## config.mk

```make
export PLATFORM = ihp-sg13g2
export DESIGN_NAME = ram_stack_ctrl
export DESIGN_NICKNAME = d
export VERILOG_FILES = /design/src/rtl/ram_stack_ctrl.sv
export SDC_FILE = /design/constraint.sdc
export NUM_CORES = 1
export LEC_CHECK = 0
export ABC_AREA = 1
export BUFFER_PORTS_ARGS = -buffer_cell sg13g2_buf_2
export CORE_MARGIN = 25
export CORE_UTILIZATION = 58
export DETAILED_ROUTE_END_ITERATION = 16
export HOLD_SLACK_MARGIN = 0.05
export PLACE_DENSITY = 0.84
export SLEW_MARGIN = 10
export SYNTH_ARGS = -nofsm -noshare
export SYNTH_HDL_FRONTEND = slang
export SYNTH_SLANG_ARGS = --single-unit
```

## constraint.sdc

```tcl
create_clock -name cl -period 1.7 [get_ports cl]
set_input_delay 0.17 -clock cl [delete_from_list [all_inputs] [get_ports cl]]
set_output_delay 0.17 -clock cl [all_outputs]
set_load 0.01 [all_outputs]
```

## src/rtl/ram_stack_ctrl.sv

```systemverilog
// LIFO stack controller that drives a single-port synchronous RAM with push/pop/swap
// commands, a busy handshake, a one-cycle data-valid pulse and sticky error flags.
module ram_stack_ctrl #(
    parameter int unsigned AW = 4,
    parameter int unsigned DW = 16
) (
    input  logic          cl,
    input  logic          rst,
    input  logic          push,
    input  logic          pop,
    input  logic [DW-1:0] din,
    input  logic          err_clr,
    output logic          busy,
    output logic [DW-1:0] dout,
    output logic          dout_valid,
    output logic [AW:0]   count,
    output logic          empty,
    output logic          full,
    output logic          ovf,
    output logic          udf,
    output logic          ram_st,
    output logic [AW-1:0] ram_ad,
    output logic [DW-1:0] ram_x,
    input  logic [DW-1:0] ram_y
);

    localparam int unsigned    SW    = AW + 1;
    localparam logic [SW-1:0]  DEPTH = SW'(2 ** AW);

    typedef enum logic [1:0] {IDLE, WR, RD, CAP} state_t;

    state_t        state, state_nxt;
    logic [SW-1:0] sp, sp_nxt;
    logic          swap_op, swap_op_nxt;
    logic [DW-1:0] hold, hold_nxt;
    logic          busy_nxt;
    logic [DW-1:0] dout_nxt;
    logic          dout_valid_nxt;
    logic          ovf_nxt, udf_nxt;
    logic          ovf_set, udf_set;
    logic          ram_st_nxt;
    logic [AW-1:0] ram_ad_nxt;
    logic [DW-1:0] ram_x_nxt;

    assign count = sp;
    assign empty = (sp == '0);
    assign full  = (sp == DEPTH);

    // Register stage: every output and the pointer update only here.
    always_ff @(posedge cl) begin
        if (rst) begin
            state      <= IDLE;
            sp         <= '0;
            swap_op    <= 1'b0;
            hold       <= '0;
            busy       <= 1'b0;
            dout       <= '0;
            dout_valid <= 1'b0;
            ovf        <= 1'b0;
            udf        <= 1'b0;
            ram_st     <= 1'b0;
            ram_ad     <= '0;
            ram_x      <= '0;
        end else begin
            state      <= state_nxt;
            sp         <= sp_nxt;
            swap_op    <= swap_op_nxt;
            hold       <= hold_nxt;
            busy       <= busy_nxt;
            dout       <= dout_nxt;
            dout_valid <= dout_valid_nxt;
            ovf        <= ovf_nxt;
            udf        <= udf_nxt;
            ram_st     <= ram_st_nxt;
            ram_ad     <= ram_ad_nxt;
            ram_x      <= ram_x_nxt;
        end
    end

    // Next-state and output decode.
    always_comb begin
        state_nxt      = state;
        sp_nxt         = sp;
        swap_op_nxt    = swap_op;
        hold_nxt       = hold;
        dout_nxt       = dout;
        dout_valid_nxt = 1'b0;
        ram_st_nxt     = 1'b0;
        ram_ad_nxt     = ram_ad;
        ram_x_nxt      = ram_x;
        ovf_set        = 1'b0;
        udf_set        = 1'b0;

        case (state)
            IDLE: begin
                if (push && !pop) begin
                    if (full) begin
                        ovf_set = 1'b1;
                    end else begin
                        state_nxt   = WR;
                        ram_st_nxt  = 1'b1;
                        ram_ad_nxt  = sp[AW-1:0];
                        ram_x_nxt   = din;
                        swap_op_nxt = 1'b0;
                    end
                end else if (pop) begin
                    if (empty) begin
                        udf_set = 1'b1;
                    end else begin
                        state_nxt   = RD;
                        ram_ad_nxt  = AW'(sp - SW'(1));
                        swap_op_nxt = push;
                        hold_nxt    = din;
                    end
                end
            end
            WR: begin
                state_nxt = IDLE;
                if (!swap_op) sp_nxt = sp + SW'(1);
            end
            RD: begin
                state_nxt = CAP;
            end
            CAP: begin
                dout_nxt       = ram_y;
                dout_valid_nxt = 1'b1;
                // A swap rewrites the same top slot, so ram_ad is left as set in RD.
                if (swap_op) begin
                    state_nxt  = WR;
                    ram_st_nxt = 1'b1;
                    ram_x_nxt  = hold;
                end else begin
                    state_nxt = IDLE;
                    sp_nxt    = sp - SW'(1);
                end
            end
            default: begin
                state_nxt = IDLE;
            end
        endcase

        busy_nxt = (state_nxt != IDLE);
        ovf_nxt  = ovf_set | (ovf & ~err_clr);
        udf_nxt  = udf_set | (udf & ~err_clr);
    end

endmodule

```

[After elaboration in Yosys (flattened, before gate mapping)]
Index checks and enable logic that the tools add are counted.
Widths: inputs -> output; s select.
Storage, ports and cells
  register bits after elaboration: 65
  input port bits: 37
  output and inout port bits: 48
  word-level logic and storage cells: 77
Cells by class
  add/subtract/negate cells: 2
  equal/unequal tests: 11
  multiplexer cells: 33
  bitwise logic cells: 7
  reduce and logical (&&, ||, !) cells: 12
Operator list (count)
  $mux 16: 3
  $pmux 16 s2: 1
  $mux 1: 16
  $mux 4: 4
  $ne 2x2->1 const B: 6
  $reduce_and 4->1: 3
  $mux 5: 2
  $pmux 5 s2: 1
  $mux 2: 4
  $pmux 2 s4: 1
  $reduce_bool 2->1: 4
  $add 5x1->5 const B: 1
  $eq 5x5->1 const B: 1
  $logic_not 5->1: 1
  $sub 5x1->5 const B: 1
  $eq 2x2->1 const B: 2
  $not 1->1: 3
  $reduce_and 3->1: 1
  $and 1x1->1: 2
  $eq 2x1->1 const B: 1
  $logic_not 2->1: 1
  $ne 2x1->1 const B: 1
  $or 1x1->1: 2
  $pmux 1 s2: 1
  2 further kinds: 2

[Longest topological paths before layout]
Gate-level depths: netlist of the first run.
  depth in word-level cells: 6
  gate-level depth with buffers: 9

[Worst setup path after synthesis of the first run]
OpenSTA, ideal clock, no wires.
  kind: register to register
  start point: register sp[0] (netlist: count[0])
  end point: register ram_x[10]
  library setup time: 119 ps
  data arrival time: 936 ps
  data required time: 1581 ps
  path slack: 645 ps
  stages on the path, launching flop included: 9
  buffers on the path: 1
  clock period less this slack: 1055 ps
  cells stage by stage: dfrbpq_1 nor2_2 nand4_1 nand3_1 nand2_2 buf_8 nand2_2 nand2_2 nor2_2
On the way
  longest elaborated chain between the ends: 3
Ends and longest elaborated chain
  start: declaration: line 33  | logic [SW-1:0] sp, sp_nxt;
  start signal: assignment: line 66  | sp <= sp_nxt;
  $eq 5x5->1: line 47  | assign full = (sp == DEPTH);
  $ne 2x2->1 (no source line)
  $reduce_and 4->1 (no source line)
  end signal: assignment: line 76  | ram_x <= ram_x_nxt;
  end: declaration: line 23  | output logic [DW-1:0] ram_x,
No other way between the ends.
A chain may end at the register's enable or synchronous reset.

[Final worst setup path of the first run]
  start point: register sp[2] (netlist: count[2])
  end point: register ram_x[13]
Same word-level chain as after synthesis.

==> metrics, run 1 <==
All-Layer GR Usage=0.0821; I/O pins=85; largest family of logic cells by synthesized area=simple AND/OR/NAND/NOR gates; multi-input logic area=0.00224 mm^2; Lkg Pwr=172 nW; Storage cell area=0.00318 mm^2; share of cells above drive strength 1=0.271; Die W=151 um; final slew viol count=0; XOR/XNOR Fraction of Synth Area=0.00739; Crit-path slowest cell=buf_1; syn avg cell area=15.6 um^2; Tmin final=1410 ps; endpoint type of the worst setup path=flop; Critical Path Source=count[2]; synthesized area=0.00589 mm^2; total power=0.00386 W; Worst Path Required=1910 ps; maxcap violations=0; Min-Delay Path Class=input pin to flop; Layout fillers=396; Warnings, synthesis=1; Clk Latency, worst-skew pair=330 ps; TAP cells=0; first-pass GRT wire length=20100 um; Worst-Margin Slew=274 ps; CTS tree=built; clk_skew=8.06 ps; CP Launch Type=flop; Area Growth Syn to Fin=36.4%; clk buf depth=2; initial DRC count=152; core area=0.00986 mm^2; Die Area=0.0227 mm^2; Hold Startpoint=din[5]; # diodes=0; CTS root buffer=buf_4; dpl hpwl=9750 um; sequential fraction of design power=0.580; post-route cell area=0.00804 mm^2; R2R Path Start=count[2]; Clock transition at path regs=30 ps; Slew headroom=0.891; power per cell area=480 mW/mm^2; placed insts=537; setup TNS=0 ps; largest cells by area after synthesis=dfrbpq_1 (54%), a21oi_1 (8.8%), nand2_2 (5.7%); row count=26; depth of the worst hold-timing path=3; non-filler instance count after layout=594; DR vias/cell=5.20; crit-path max FO=8; Worst Reg-to-Reg Cells=9; final hold vios=0; Yosys top cell area share=0.540; largest net degree at the start of global routing=17; unrepaired setup endpoints after global routing=false; Top cell by count, worst path=nand2_2; critical path type=flop to flop; Nets=618; Initial Util=0.598; Vias=3088; max-fanout violation count=1; area leader, netlist=dfrbpq_1; Logic pwr share=0.110; Internal Power=0.00313 W; sequential area share after synthesis=0.540; clk sinks=65; post-route ant nets=0; DR DRC count=0; Post-Syn Instances=377; number of global-route vias before repair=3059; share of total power in the clock network=0.310; TritonCTS buffer count=17; CP peak stage delay=220 ps; TritonRoute pass-1 iters=4; gpl congestion=0.512; Synth cell types=24; area post-placement=0.00716 mm^2; PortBufs=84; failing checks=fanout limit; H-tree lvl count=4; CP Cell Sequence=inv_1 -> buf_1 -> nand4_1 -> nand3_1 -> nand2_2 -> buf_1 -> nand2_2 -> nand2_2 -> nor2_2; switch share=0.191; #FFs+latches synth=65; die height=151 um; # Post-CTS Setup Buffers=0; status=complete, but fails checks; antenna violations before repair=0; Net Sw Power=0.000736 W; gr ovfl total=0; FMAX=707 MHz; Routed WL=13300 um; complex-gate fraction of the synthesized area=0.151; Peak VDD IR=4920 uV; crit share post-route=0.832; final setup violation count=0; simple logic cell fraction of the synthesized area=0.223; routed len/inst=22.4 um; CP arrival=1620 ps; post-synthesis mux area share=0
logic make-up (layout without fill, tap and decap cells):
group                     Yosys count  count (layout)
other                               1              65
buffers and inverters              68             221
DFF                                65              65
AOI/OAI and AO/OA                  97              97
and+or+nand+nor                   143             143
xor gates and xnor gates            3               3
flip-flops by register name, indices dropped and copies added (netlist names), 2 cells and up:
signal / cells
ram_ad: 4
hold: 16
state: 2
dout: 16
count: 5
ram_x: 16
timing repair:
item	CTS	global route
hold buffers	23	2
endpoints found under the hold margin	29	2
setup endpoints to repair	0	0
resized for setup	0	0
critical path, delay by kind of cell, from the launching register on:
kind	cells	cell delay (ps)
and+or+nand+nor	6	680
buffers and inverters	3	440
DFF	1	180
synthesized netlist by cell type:
library cell,instances
buf_1,11
nand2b_1,6
a21oi_1,57
nand4_1,3
nor3_1,1
tiehi,1
nor2_1,30
dfrbpq_1,65
o21ai_1,37
buf_4,1
nand2_1,25
xnor2_1,3
inv_1,47
nand2_2,31
a22oi_1,2
nor2b_1,8
buf_8,2
buf_2,6
a221oi_1,1
and2_1,3
inv_2,1
nand3b_1,1
nor2_2,27
nand3_1,8
final cells by class:
type                    count  area share
repair buffers            141       0.175
clock inverters            15      0.0102
flip-flops and latches     65       0.396
clock buffers              17      0.0487
inverters                  48      0.0327
multi-input cells         243       0.279
tie cells                  65      0.0587
power by group through the flow:
stage	clock network, W	registers, W	logic, W
floorplan	0	0.00226	0.000237
global placement	0	0.00226	0.000369
detailed placement	0	0.00226	0.000379
CTS	0.00121	0.00224	0.000415
global route	0.00129	0.00224	0.000469
finish	0.00120	0.00224	0.000426
metal layers:
metal / up-vias / GRT usage / wire, um
Metal3: 98 / 0.110 / 4960
Metal4: 2 / 0.00186 / 656
Metal2: 1377 / 0.231 / 7680
Metal5: - / 0 / 14
Metal1: 1611 / - / -
path summary, 6_finish.rpt:
check	slack, ps	endpoint
hold / removal	70	hold[5]
setup / recovery	290	ram_x[13]
hold reg to reg	290	dout[2]
setup reg to reg	290	ram_x[13]
layout by cell type (no fill, tap or decap), types with 6 or more instances in the layout:
cell type / synthesis / layout
inv_1: 47 / 62
buf_8: 2 / 16
nand2b_1: 6 / 6
dfrbpq_1: 65 / 65
nand2_1: 25 / 25
nor2_2: 27 / 27
dlygate4sd3_1: 0 / 25
nor2b_1: 8 / 8
a21oi_1: 57 / 57
nand3_1: 8 / 8
nor2_1: 30 / 30
tiehi: 1 / 65
buf_2: 6 / 85
nand2_2: 31 / 31
buf_1: 11 / 31
o21ai_1: 37 / 37
through the flow:
step / util / hold WS [ps] / setup slack (ps)
after global placement: 0.726 / 274 / 402
after CTS: 0.812 / 51.6 / 302
after detailed placement: 0.726 / 279 / 326
final: 0.816 / 66.0 / 285
after global routing: 0.816 / 53.6 / 161
after floorplan: - / 269 / 645
(Power assumes the default switching activity.)
==> run 2: changes to the inputs <==
CORE_UTILIZATION = 49   (was 58)
PLACE_DENSITY = 0.75   (was 0.84)
clock period = 1.25 ns   (was 1.7 ns; I/O delays follow)
==> run 2 against run 1 <==
Compared with the run above: the flow still finishes with violations (fanout limit); clock skew decreased by 6.6 ps; worst setup slack got worse by 190 ps; non-clock buffer count rose by 15; power increased by 36%; design area is 2.8% higher; die area rose by 12%; cell count up 2.5%; flip-flop and latch count is the same; global-route usage down 1.3 points; clock power rose by 35%; via count fell by 2.0%; sequential share of layout area shrank 1.1 points.
==> metrics, run 2 (same netlist as run 1, synthesis figures left out) <==
status=complete, but fails checks; failing checks=fanout limit; All-Layer GR Usage=0.0690 (-0.0131); max-fanout violation count=1 (unchanged); CTS root buffer=buf_4; core area=0.0115 mm^2 (+17%); CP Launch Type=flop; clk_skew=1.47 ps (-6.58 ps); # diodes=0 (unchanged); final setup violation count=0 (unchanged); Area Growth Syn to Fin=40.2%; clk buf depth=2 (unchanged); Metal3 Track Usage GR=0.0955 (-0.0150); first-pass GRT wire length=19900 um (-0.93%); placed insts=542 (+0.93%); largest net degree at the start of global routing=17 (unchanged); Vias=3026 (-2.0%); TritonCTS buffer count=17 (unchanged); switch share=0.187 (-0.00353); gr busiest metal=Metal2; Clock transition at path regs=30 ps (about the same); TritonRoute pass-1 iters=4 (unchanged); Hold Startpoint=pop; CTS tree=built; WHS=90.7 ps (+24.7 ps); Slew headroom=0.898 (+0.00725); Metal2 usage=0.190 (-0.0406); Die W=160 um (+5.9%); Internal Power=0.00428 W (+37%); Worst-Margin Slew=256 ps (-18.2 ps); final hold vios=0 (unchanged); Logic pwr share=0.114 (+0.004); Routed WL=12700 um (-4.3%); I/O pins=85 (unchanged); power per cell area=637 mW/mm^2 (+33%); share of cells above drive strength 1=0.282 (+0.0114); leading cell types in the layout, fill and taps excluded=buf_2 (92), tiehi (65), dfrbpq_1 (64), inv_1 (60), a21oi_1 (57); endpoint type of the worst setup path=output port; row count=28 (+7.7%); routed len/inst=20.9 um (-6.7%); Clk Latency, worst-skew pair=330 ps (about the same); setup TNS=0 ps (unchanged); TAP cells=0 (unchanged); Net Sw Power=0.000985 W (+34%); crit-path max FO=5 (-3); Lkg Pwr=261 nW (+52%); gpl congestion=0.517 (+0.86%); post-route ant nets=0 (unchanged); clk sinks=65 (unchanged); CP arrival=1030 ps (-590 ps); Nets=633 (+2.4%); maxcap violations=0 (unchanged); most common library cell in the layout ignoring fill and taps=buf_2; DR vias/cell=4.97 (-4.4%); Worst Path Required=1120 ps (-790 ps); Initial Util=0.511 (-0.0867); final slew viol count=0 (unchanged); total power=0.00526 W (+36%); share of total power in the clock network=0.307 (-0.003); DR DRC count=0 (unchanged); die height=160 um (+5.9%); Peak VDD IR=12300 uV (+150%); Finished Core Util=0.717 (-0.0988); unrepaired setup endpoints after global routing=false; crit share post-route=0.926; dpl hpwl=9650 um (-1.1%); non-filler instance count after layout=609 (+2.5%); Critical Path Source=count[0]; Die Area=0.0255 mm^2 (+12%); biggest regs=dout (16), hold (16), ram_x (16); antenna violations before repair=0 (unchanged); critical path type=flop to output port; PortBufs=84 (unchanged); R2R Path Start=state[1]; Min-Delay Path Class=input pin to flop; Tmin final=1160 ps; gr ovfl total=0 (unchanged); FMAX=864 MHz; initial DRC count=161 (+5.9%); H-tree lvl count=4 (unchanged); number of global-route vias before repair=3105 (+1.5%); GR Util Metal4=0.00105 (-0.000813); r2r setup slk=130 ps (-160 ps); sequential fraction of design power=0.578 (-0.002)
## run 2: metrics by stage
step | worst slack, ps | instance area [um^2]
final | 92.2 | 8270
after global routing | 6.92 | 8270
after CTS | 31.4 | 8250
after detailed placement | 137 | 7220
after global placement | 159 | 7220
after floorplan | 195 | 6360
## run 2: final timing paths
path | end | cells past startpoint
max reg2reg | hold[8] | 5
min reg2reg | dout[2] | 2
min | swap_op | 5
max | empty | 5
## run 2: cell type report
cell class	count	area [um^2]
clock buffers	17	392
clock inverters	15	81.6
fillers	553	3270
inverters	48	267
multi-input cells	243	2240
flip-flops and latches	65	3190
tie cells	65	472
repair buffers	156	1620
## run 2: power groups by stage
stage | Combinational, W | Clock (W) | Sequential [W]
global placement | 0.000510 | 0 | 0.00307
finish | 0.000602 | 0.00162 | 0.00304
detailed placement | 0.000525 | 0 | 0.00307
floorplan | 0.000322 | 0 | 0.00308
CTS | 0.000595 | 0.00165 | 0.00304
global route | 0.000665 | 0.00176 | 0.00305
## run 2: per-layer routing
metal | part of all wire | vias to the layer above | wire, um
Metal5 | 0 | - | 0
Metal4 | 0.041 | 0 | 516
Metal3 | 0.38 | 71 | 4840
Metal2 | 0.58 | 1317 | 7380
Metal1 | - | 1638 | -
## run 2: critical path, stage by stage, from the launching register on
cell and delay, ps:
dfrbpq_2 210, nor2_2 100, nand4_1 150, buf_1 110
inv_1 50, buf_2 90
## run 2: repair_timing
| item | CTS | global route |
|---|---|---|
| hold buffers | 34 | 0 |
| setup buffers | 0 | 1 |
| setup endpoints to repair | 0 | 3 |
| resized for setup | 0 | 4 |
| hold endpoints to repair | 39 | 0 |
